File: src/rtl/edge_pulse_sched.sv
// Rising-edge event capture with per-line saturating pending counters,
// served round-robin to a valid/ready consumer with an enforced idle gap.
module edge_pulse_sched #(
    parameter int N   = 4,
    parameter int CW  = 2,
    parameter int GAP = 2
) (
    input  logic                 clk,
    input  logic                 rst,
    input  logic                 en,
    input  logic [N-1:0]         sig,
    output logic                 out_valid,
    output logic [$clog2(N)-1:0] out_id,
    input  logic                 out_ready,
    output logic                 ppulse,
    output logic [N-1:0]         ovf
);

    localparam int          IW = $clog2(N);
    localparam int unsigned NU = N;

    typedef enum logic [1:0] {S_IDLE, S_ISSUE, S_GAP} state_t;

    state_t          state_q, state_d;
    logic [IW-1:0]   id_q, id_d;
    logic [IW-1:0]   last_q, last_d;
    logic [3:0]      gap_q, gap_d;
    logic [CW-1:0]   pend_q [N];
    logic [CW-1:0]   pend_d [N];
    logic [N-1:0]    ovf_q, ovf_d;
    logic [N-1:0]    sig_q;
    logic [N-1:0]    rise;
    logic            sel_found;
    logic [IW-1:0]   sel_idx;

    assign rise = sig & ~sig_q & {N{en}};

    always_ff @(posedge clk) begin
        sig_q <= sig;
        if (rst) begin
            state_q <= S_IDLE;
            id_q    <= '0;
            last_q  <= IW'(N - 1);
            gap_q   <= '0;
            pend_q  <= '{default: '0};
            ovf_q   <= '0;
        end else begin
            state_q <= state_d;
            id_q    <= id_d;
            last_q  <= last_d;
            gap_q   <= gap_d;
            pend_q  <= pend_d;
            ovf_q   <= ovf_d;
        end
    end

    // Round-robin: first nonzero counter starting one past the last accepted line.
    always_comb begin
        logic [IW-1:0] idx;
        sel_found = 1'b0;
        sel_idx   = '0;
        idx       = '0;
        for (int unsigned k = 1; k <= NU; k++) begin
            idx = IW'((32'(last_q) + k) % NU);
            if (!sel_found && pend_q[idx] != '0) begin
                sel_found = 1'b1;
                sel_idx   = idx;
            end
        end
    end

    always_comb begin
        state_d = state_q;
        id_d    = id_q;
        last_d  = last_q;
        gap_d   = gap_q;
        case (state_q)
            S_IDLE: begin
                if (sel_found) begin
                    id_d    = sel_idx;
                    state_d = S_ISSUE;
                end
            end
            S_ISSUE: begin
                if (ppulse) begin
                    last_d = id_q;
                    if (GAP == 0) begin
                        state_d = S_IDLE;
                    end else begin
                        state_d = S_GAP;
                        gap_d   = 4'(GAP);
                    end
                end
            end
            S_GAP: begin
                if (gap_q <= 4'd1) begin
                    state_d = S_IDLE;
                    gap_d   = '0;
                end else begin
                    gap_d = gap_q - 4'd1;
                end
            end
            default: state_d = S_IDLE;
        endcase
    end

    // Simultaneous rise and acceptance on one line cancel out.
    always_comb begin
        logic inc, dec;
        ovf_d = ovf_q;
        inc   = 1'b0;
        dec   = 1'b0;
        for (int unsigned i = 0; i < NU; i++) begin
            pend_d[i] = pend_q[i];
            inc = rise[i];
            dec = ppulse && (id_q == IW'(i));
            if (inc && !dec) begin
                if (pend_q[i] == '1) ovf_d[i] = 1'b1;
                else                 pend_d[i] = pend_q[i] + 1'b1;
            end else if (dec && !inc) begin
                pend_d[i] = pend_q[i] - 1'b1;
            end
        end
    end

    always_comb begin
        out_valid = (state_q == S_ISSUE);
        out_id    = id_q;
        ppulse    = out_valid & out_ready & ~rst;
        ovf       = ovf_q;
    end

endmodule
File: config.mk
export PLATFORM = ihp-sg13g2
export DESIGN_NAME = edge_pulse_sched
export DESIGN_NICKNAME = d
export VERILOG_FILES = /design/src/rtl/edge_pulse_sched.sv
export SDC_FILE = /design/constraint.sdc
export NUM_CORES = 1
export LEC_CHECK = 0
export BUFFER_PORTS_ARGS = -buffer_cell sg13g2_buf_2
export CORE_MARGIN = 20
export CORE_UTILIZATION = 59
export DETAILED_ROUTE_END_ITERATION = 12
export GPL_TIMING_DRIVEN = 0
export PLACE_DENSITY = 0.92
export SETUP_SLACK_MARGIN = 0.4
export SLEW_MARGIN = 30
export SYNTH_ARGS = -nofsm -noshare
export SYNTH_HDL_FRONTEND = slang
export SYNTH_SLANG_ARGS = --single-unit
File: constraint.sdc
create_clock -name clk -period 2.1 [get_ports clk]
set_clock_uncertainty 0.05 [all_clocks]
set_input_delay 0.315 -clock clk [delete_from_list [all_inputs] [get_ports clk]]
set_output_delay 0.315 -clock clk [all_outputs]
set_load 0.02 [all_outputs]
# Word-level counts from Yosys, hierarchy flattened
# Cells that the tools add are included.
[classes]
addsub = 13
bitwise_logic = 10
mux = 39
magnitude_cmp = 5
eq_ne = 16
reduce_logical = 49
[op_table]
columns = ["operator", "n"]
rows = [
  ["2-to-1 mux 2 bit", 27],
  ["AND reduction 2 bit", 11],
  ["nonzero test 2 bit", 9],
  ["binary-select mux 2 bit (select 2 bit)", 4],
  ["logical AND 1 bit", 15],
  ["equality test 2 bit, second input constant", 7],
  ["adder 2 x 1 -> 2 bit, second input constant", 6],
  ["greater-or-equal comparator 3 bit, second input constant", 4],
  ["inequality test 2 bit, second input constant", 6],
  ["inverter 2 -> 3 bit", 4],
  ["logical NOT 1 bit", 11],
  ["AND 4 bit", 2],
  ["2-to-1 mux 4 bit", 2],
  ["one-hot mux 4 bit (2 select lines)", 1],
  ["subtractor 2 x 1 -> 2 bit, second input constant", 4],
  ["one-hot mux 2 bit (3 select lines)", 1],
  ["adder 2 bit, second input constant", 2],
  ["equality test 2 x 1 -> 1 bit, second input constant", 2],
  ["less-or-equal comparator 4 x 1 -> 1 bit, second input constant", 1],
  ["logical NOT 2 bit", 2],
  ["2-to-1 mux 1 bit", 4],
  ["inverter 4 bit", 1],
  ["subtractor 4 x 1 -> 4 bit, second input constant", 1],
  ["AND reduction 3 bit", 1],
  ["3 further kinds", 4],
]
[word_totals]
output_inout_bits = 8
regBits = 26

# Depth between registers and ports, before layout
[logic_depth]
word_depth = 18
ltp_mapped = 7
ltp_nobuf = 6

# Worst setup path after synthesis
# OpenSTA, ideal clock, no wires.
[synth_timing]
path_kind = "in2reg"
from = "input port out_ready"
to = "register gap_q[2]"
required_time_ns = 1.926
arrival_ns = 0.909
setup_time_ns = 0.124
path_slack_ns = 1.018
path_buffers = 1
stages = 7
cell_sequence = "and2_2 > buf_8 > nand2_2 > inv_1 > o21ai_1 > a21oi_1 > nor2_1"
[synth_via]
elab_chain_cells = 4
[synth_rtl]
columns = ["element", "line", "source"]
rows = [
  ["from (decl)", "14", "input logic out_ready,"],
  ["AND 1 bit (2 in series)", "129", "ppulse = out_valid & out_ready & ~rst;"],
  ["via ppulse", "15", "output logic ppulse,"],
  ["inequality test 2 x 1 -> 1 bit (no source line)", "--", ""],
  ["AND reduction 2 bit (no source line)", "--", ""],
  ["to (signal assigned)", "51", "gap_q <= gap_d;"],
  ["to (decl)", "27", "logic [3:0] gap_q, gap_d;"],
]
# The timed path passes the listed nets, and every way through them passes these cells.
# A chain may end at the register's enable or synchronous reset.

# Worst setup path after layout
[layout_timing]
from = "register state_q[0]"
to = "output port ppulse"
[layout_via]
elab_chain_cells = 3
[layout_rtl]
columns = ["element", "line", "source"]
rows = [
  ["from (decl)", "24", "state_t state_q, state_d;"],
  ["from (signal assigned)", "48", "state_q <= state_d;"],
  ["equality test 2 x 1 -> 1 bit", "127", "out_valid = (state_q == S_ISSUE);"],
  ["AND 1 bit (2 in series)", "129", ""],
  ["to (decl)", "15", ""],
]
# Every way passes these cells.

==> flow_metrics.env <==
export IMPL_synth_top_area_frac=0.5098
export IMPL_cts_root_buf="buf_2"
export IMPL_core_area_um2=3919
export IMPL_r2r_start="state_q[0]"
export IMPL_rrSetupSlack_ns=0.84
export IMPL_tightest_slew_ns=0.2290
export IMPL_clk_path_buf_depth=2
export IMPL_initial_core_util=0.6375
export IMPL_power_total_uw=969.4
export IMPL_dr_wl_metal4_um=201
export IMPL_port_buffers=15
export IMPL_drive_above_1_share=0.1154
export IMPL_reg2reg_depth=7
export IMPL_drc=0
export IMPL_crit_required_ns=1.74
export IMPL_critPathLaunch="state_q[0]"
export IMPL_antenna_found_initial=0
export IMPL_slew_headroom=0.9087
export IMPL_chipHeight_um=105.1
export IMPL_wl_metal2_um=2142
export IMPL_placed_area_um2=2845
export IMPL_ys_seq_area_frac=0.5098
export IMPL_num_vias=1240
export IMPL_power_density_nw_per_um2=334.1
export IMPL_io_pins=16
export IMPL_cpPeakStageDelay_ns=0.24
export IMPL_synth_seq_cells=26
export IMPL_critical_path_top_delay_family="buffers and inverters"
export IMPL_cts_max_level=2
export IMPL_place_congestion=0.4880
export IMPL_fin_crit_ns=1.549
export IMPL_synth_cells=157
export IMPL_crit_chain="and2_2, buf_8, buf_1, nand2_2, inv_1, buf_2"
export IMPL_synth_warnings=1
export IMPL_max_freq_ghz=0.6454
export IMPL_layout_nets=216
export IMPL_cp_depth=6
export IMPL_totalWireLength_um=4047
export IMPL_start_kind="register"
export IMPL_grt_pass1_wl_um=6580
export IMPL_dr_pass1_iters=4
export IMPL_drt_iter0_markers=64
export IMPL_drv_fanout=0
export IMPL_postRouteAntennaNets=0
export IMPL_grt_pass1_vias=1154
export IMPL_seq_area_um2=1274
export IMPL_fin_crit_sh=0.7378
export IMPL_grt_max_degree=9
export IMPL_max_cap_violations=0
export IMPL_synth_top_area_cell="dfrbpq_1"
export IMPL_final_util=0.7403
export IMPL_setup_violations=0
export IMPL_outcome="finished, final reports clean"
export IMPL_total_leakage_power_nw=78.78
export IMPL_viasPerCell=5.962
export IMPL_hpwl_um=3226
export IMPL_antennaDiodeCount=0
export IMPL_avgSynthCellArea_um2=15.91
export IMPL_critPathSlowestCell="dfrbpq_1"
export IMPL_rsz0062_at_grt="no"
export IMPL_overflow=0
export IMPL_die_w_um=105.1
export IMPL_max_vdd_ir_drop_mv=2.353
export IMPL_critPathMaxFanout=8
export IMPL_syn2layout_area_growth_pct=16.12
export IMPL_ys_types=28
export IMPL_arrival_ns=1.18
export IMPL_fillCellCount=169
export IMPL_critPathKind="reg -> out"
export IMPL_hold_depth=1
export IMPL_cts_sinks=26
export IMPL_die_area_um2=11040
export IMPL_wl_per_cell_um=19.46
export IMPL_core_rowCount=16
export IMPL_syn_area_um2=2498
export IMPL_setup_tns_ns=0
export IMPL_synth_area_top_cells="dfrbpq_1 51%, a21oi_1 7.3%, o21ai_1 6.2%"
export IMPL_endpoint="ppulse"
export IMPL_worstSetupEndpointType="primary output"
export IMPL_insertion_delay_ns=0.20
export IMPL_cts_tree="done"
export IMPL_cts_setup_buffers=0
export IMPL_path_buf_inv=4
export IMPL_metal3_length_um=1703
export IMPL_hold_viol_final=0
export IMPL_multi_input_area_um2=1136
export IMPL_numCtsBuffers=5
export IMPL_r2r_end="pend_q[5]"
export IMPL_tap_cells=0
export IMPL_worst_hold_path_type="in -> reg"
export IMPL_drv_slew=0
export IMPL_cts_resized=0
export IMPL_stdcell_area_um2=2901
export IMPL_path_clk_slew_ns=0.08
export IMPL_postCtsHoldBufs=0
export IMPL_grt_total_usage=0.05426
==> Yosys cell counts <==
master,count
dfrbpq_1,26
a21oi_1,20
nor2_1,17
o21ai_1,17
nor2b_1,10
inv_1,8
nor3_1,8
and2_1,7
nand2_1,5
nand3_1,5
nand3b_1,5
mux2_1,3
nand2b_1,3
nor4_1,3
or2_1,3
a21o_1,2
and4_1,2
buf_1,2
nand4_1,2
and2_2,1
and3_1,1
buf_8,1
nand2_2,1
nor2_2,1
or3_1,1
tiehi,1
xnor2_1,1
xor2_1,1
==> kinds of logic (layout without fill, tap and decap cells) <==
| logic type | Yosys count | in the layout | synth area share |
|---|---|---|---|
| AND/OR/NAND/NOR | 75 | 75 | 0.2767 |
| AO/OA/AOI/OAI | 39 | 39 | 0.1445 |
| flip-flops | 26 | 26 | 0.5098 |
| buffers and inverters | 11 | 37 | 0.03268 |
| multiplexers | 3 | 3 | 0.02179 |
| XOR/XNOR | 2 | 2 | 0.01162 |
| other | 1 | 26 | 0.002905 |
==> where the power goes <==
group	switching (mW)	internal, mW
clock	0.0983	0.0508
combinational	0.0632	0.0465
sequential	0.0208	0.690
==> through the flow <==
step	std cells	hold slack [ns]	setup WS, ns
2_1_floorplan	182	0.2333	1.018
3_3_place_gp	197	0.2213	0.8199
3_5_place_dp	201	0.2268	0.6460
4_1_cts	208	0.1442	0.5356
5_1_grt	208	0.1237	0.4220
6_report	208	0.1519	0.5507
==> metal layers <==
metal   part of all wire  track usage
Metal5                 0            0
Metal4             0.050            0
Metal2              0.53       0.1495
Metal3              0.42      0.07736
==> worst min-delay path by stage <==
stage / start / to / slack (ns)
floorplan: gap_q[3] / gap_q[3] / 0.23
global route: sig[2] / sig_q[2] / 0.12
detailed placement: ovf[1] / ovf[1] / 0.23
CTS: sig[2] / sig_q[2] / 0.14
global placement: ovf[3] / ovf[3] / 0.22
finish: sig[2] / sig_q[2] / 0.15
==> final cells by class <==
cell class / instances / area share
Clock inverter: 2 / 0.003752
Multi-Input combinational cell: 119 / 0.3915
Sequential cell: 26 / 0.4390
Tie cell: 26 / 0.06504
Timing Repair Buffer: 19 / 0.05691
Buffer: 3 / 0.01313
Clock buffer: 5 / 0.01563
Inverter: 8 / 0.01501
==> worst reg2reg max path, stage by stage (launching register included) <==
cell,delay (ns)
dfrbpq_1,0.24
and2_2,0.13
buf_8,0.07
buf_1,0.16
nand4_1,0.22
mux2_1,0.18
inv_1,0.04
a21oi_1,0.06
==> layout by cell type (no fill, tap or decap), drive strengths merged, types with 2 or more instances in the layout <==
cell type	n
inv	10
tiehi	26
nor4	3
nand3	5
nand3b	5
buf	27
dfrbpq	26
or2	3
o21ai	17
mux2	3
and4	2
a21o	2
nand4	2
nor2b	10
and2	8
nand2	6
nor2	18
nand2b	3
a21oi	20
nor3	8
==> flip-flops by register name, summed over array words and instances, names as in the netlist <==
| signal | count |
|---|---|
| ovf | 4 |
| sig_q | 4 |
| pend_q | 8 |
| gap_q | 4 |
| state_q | 2 |
| last_q | 2 |
| out_id | 2 |
Note: power is estimated with default switching activity, not from simulation.
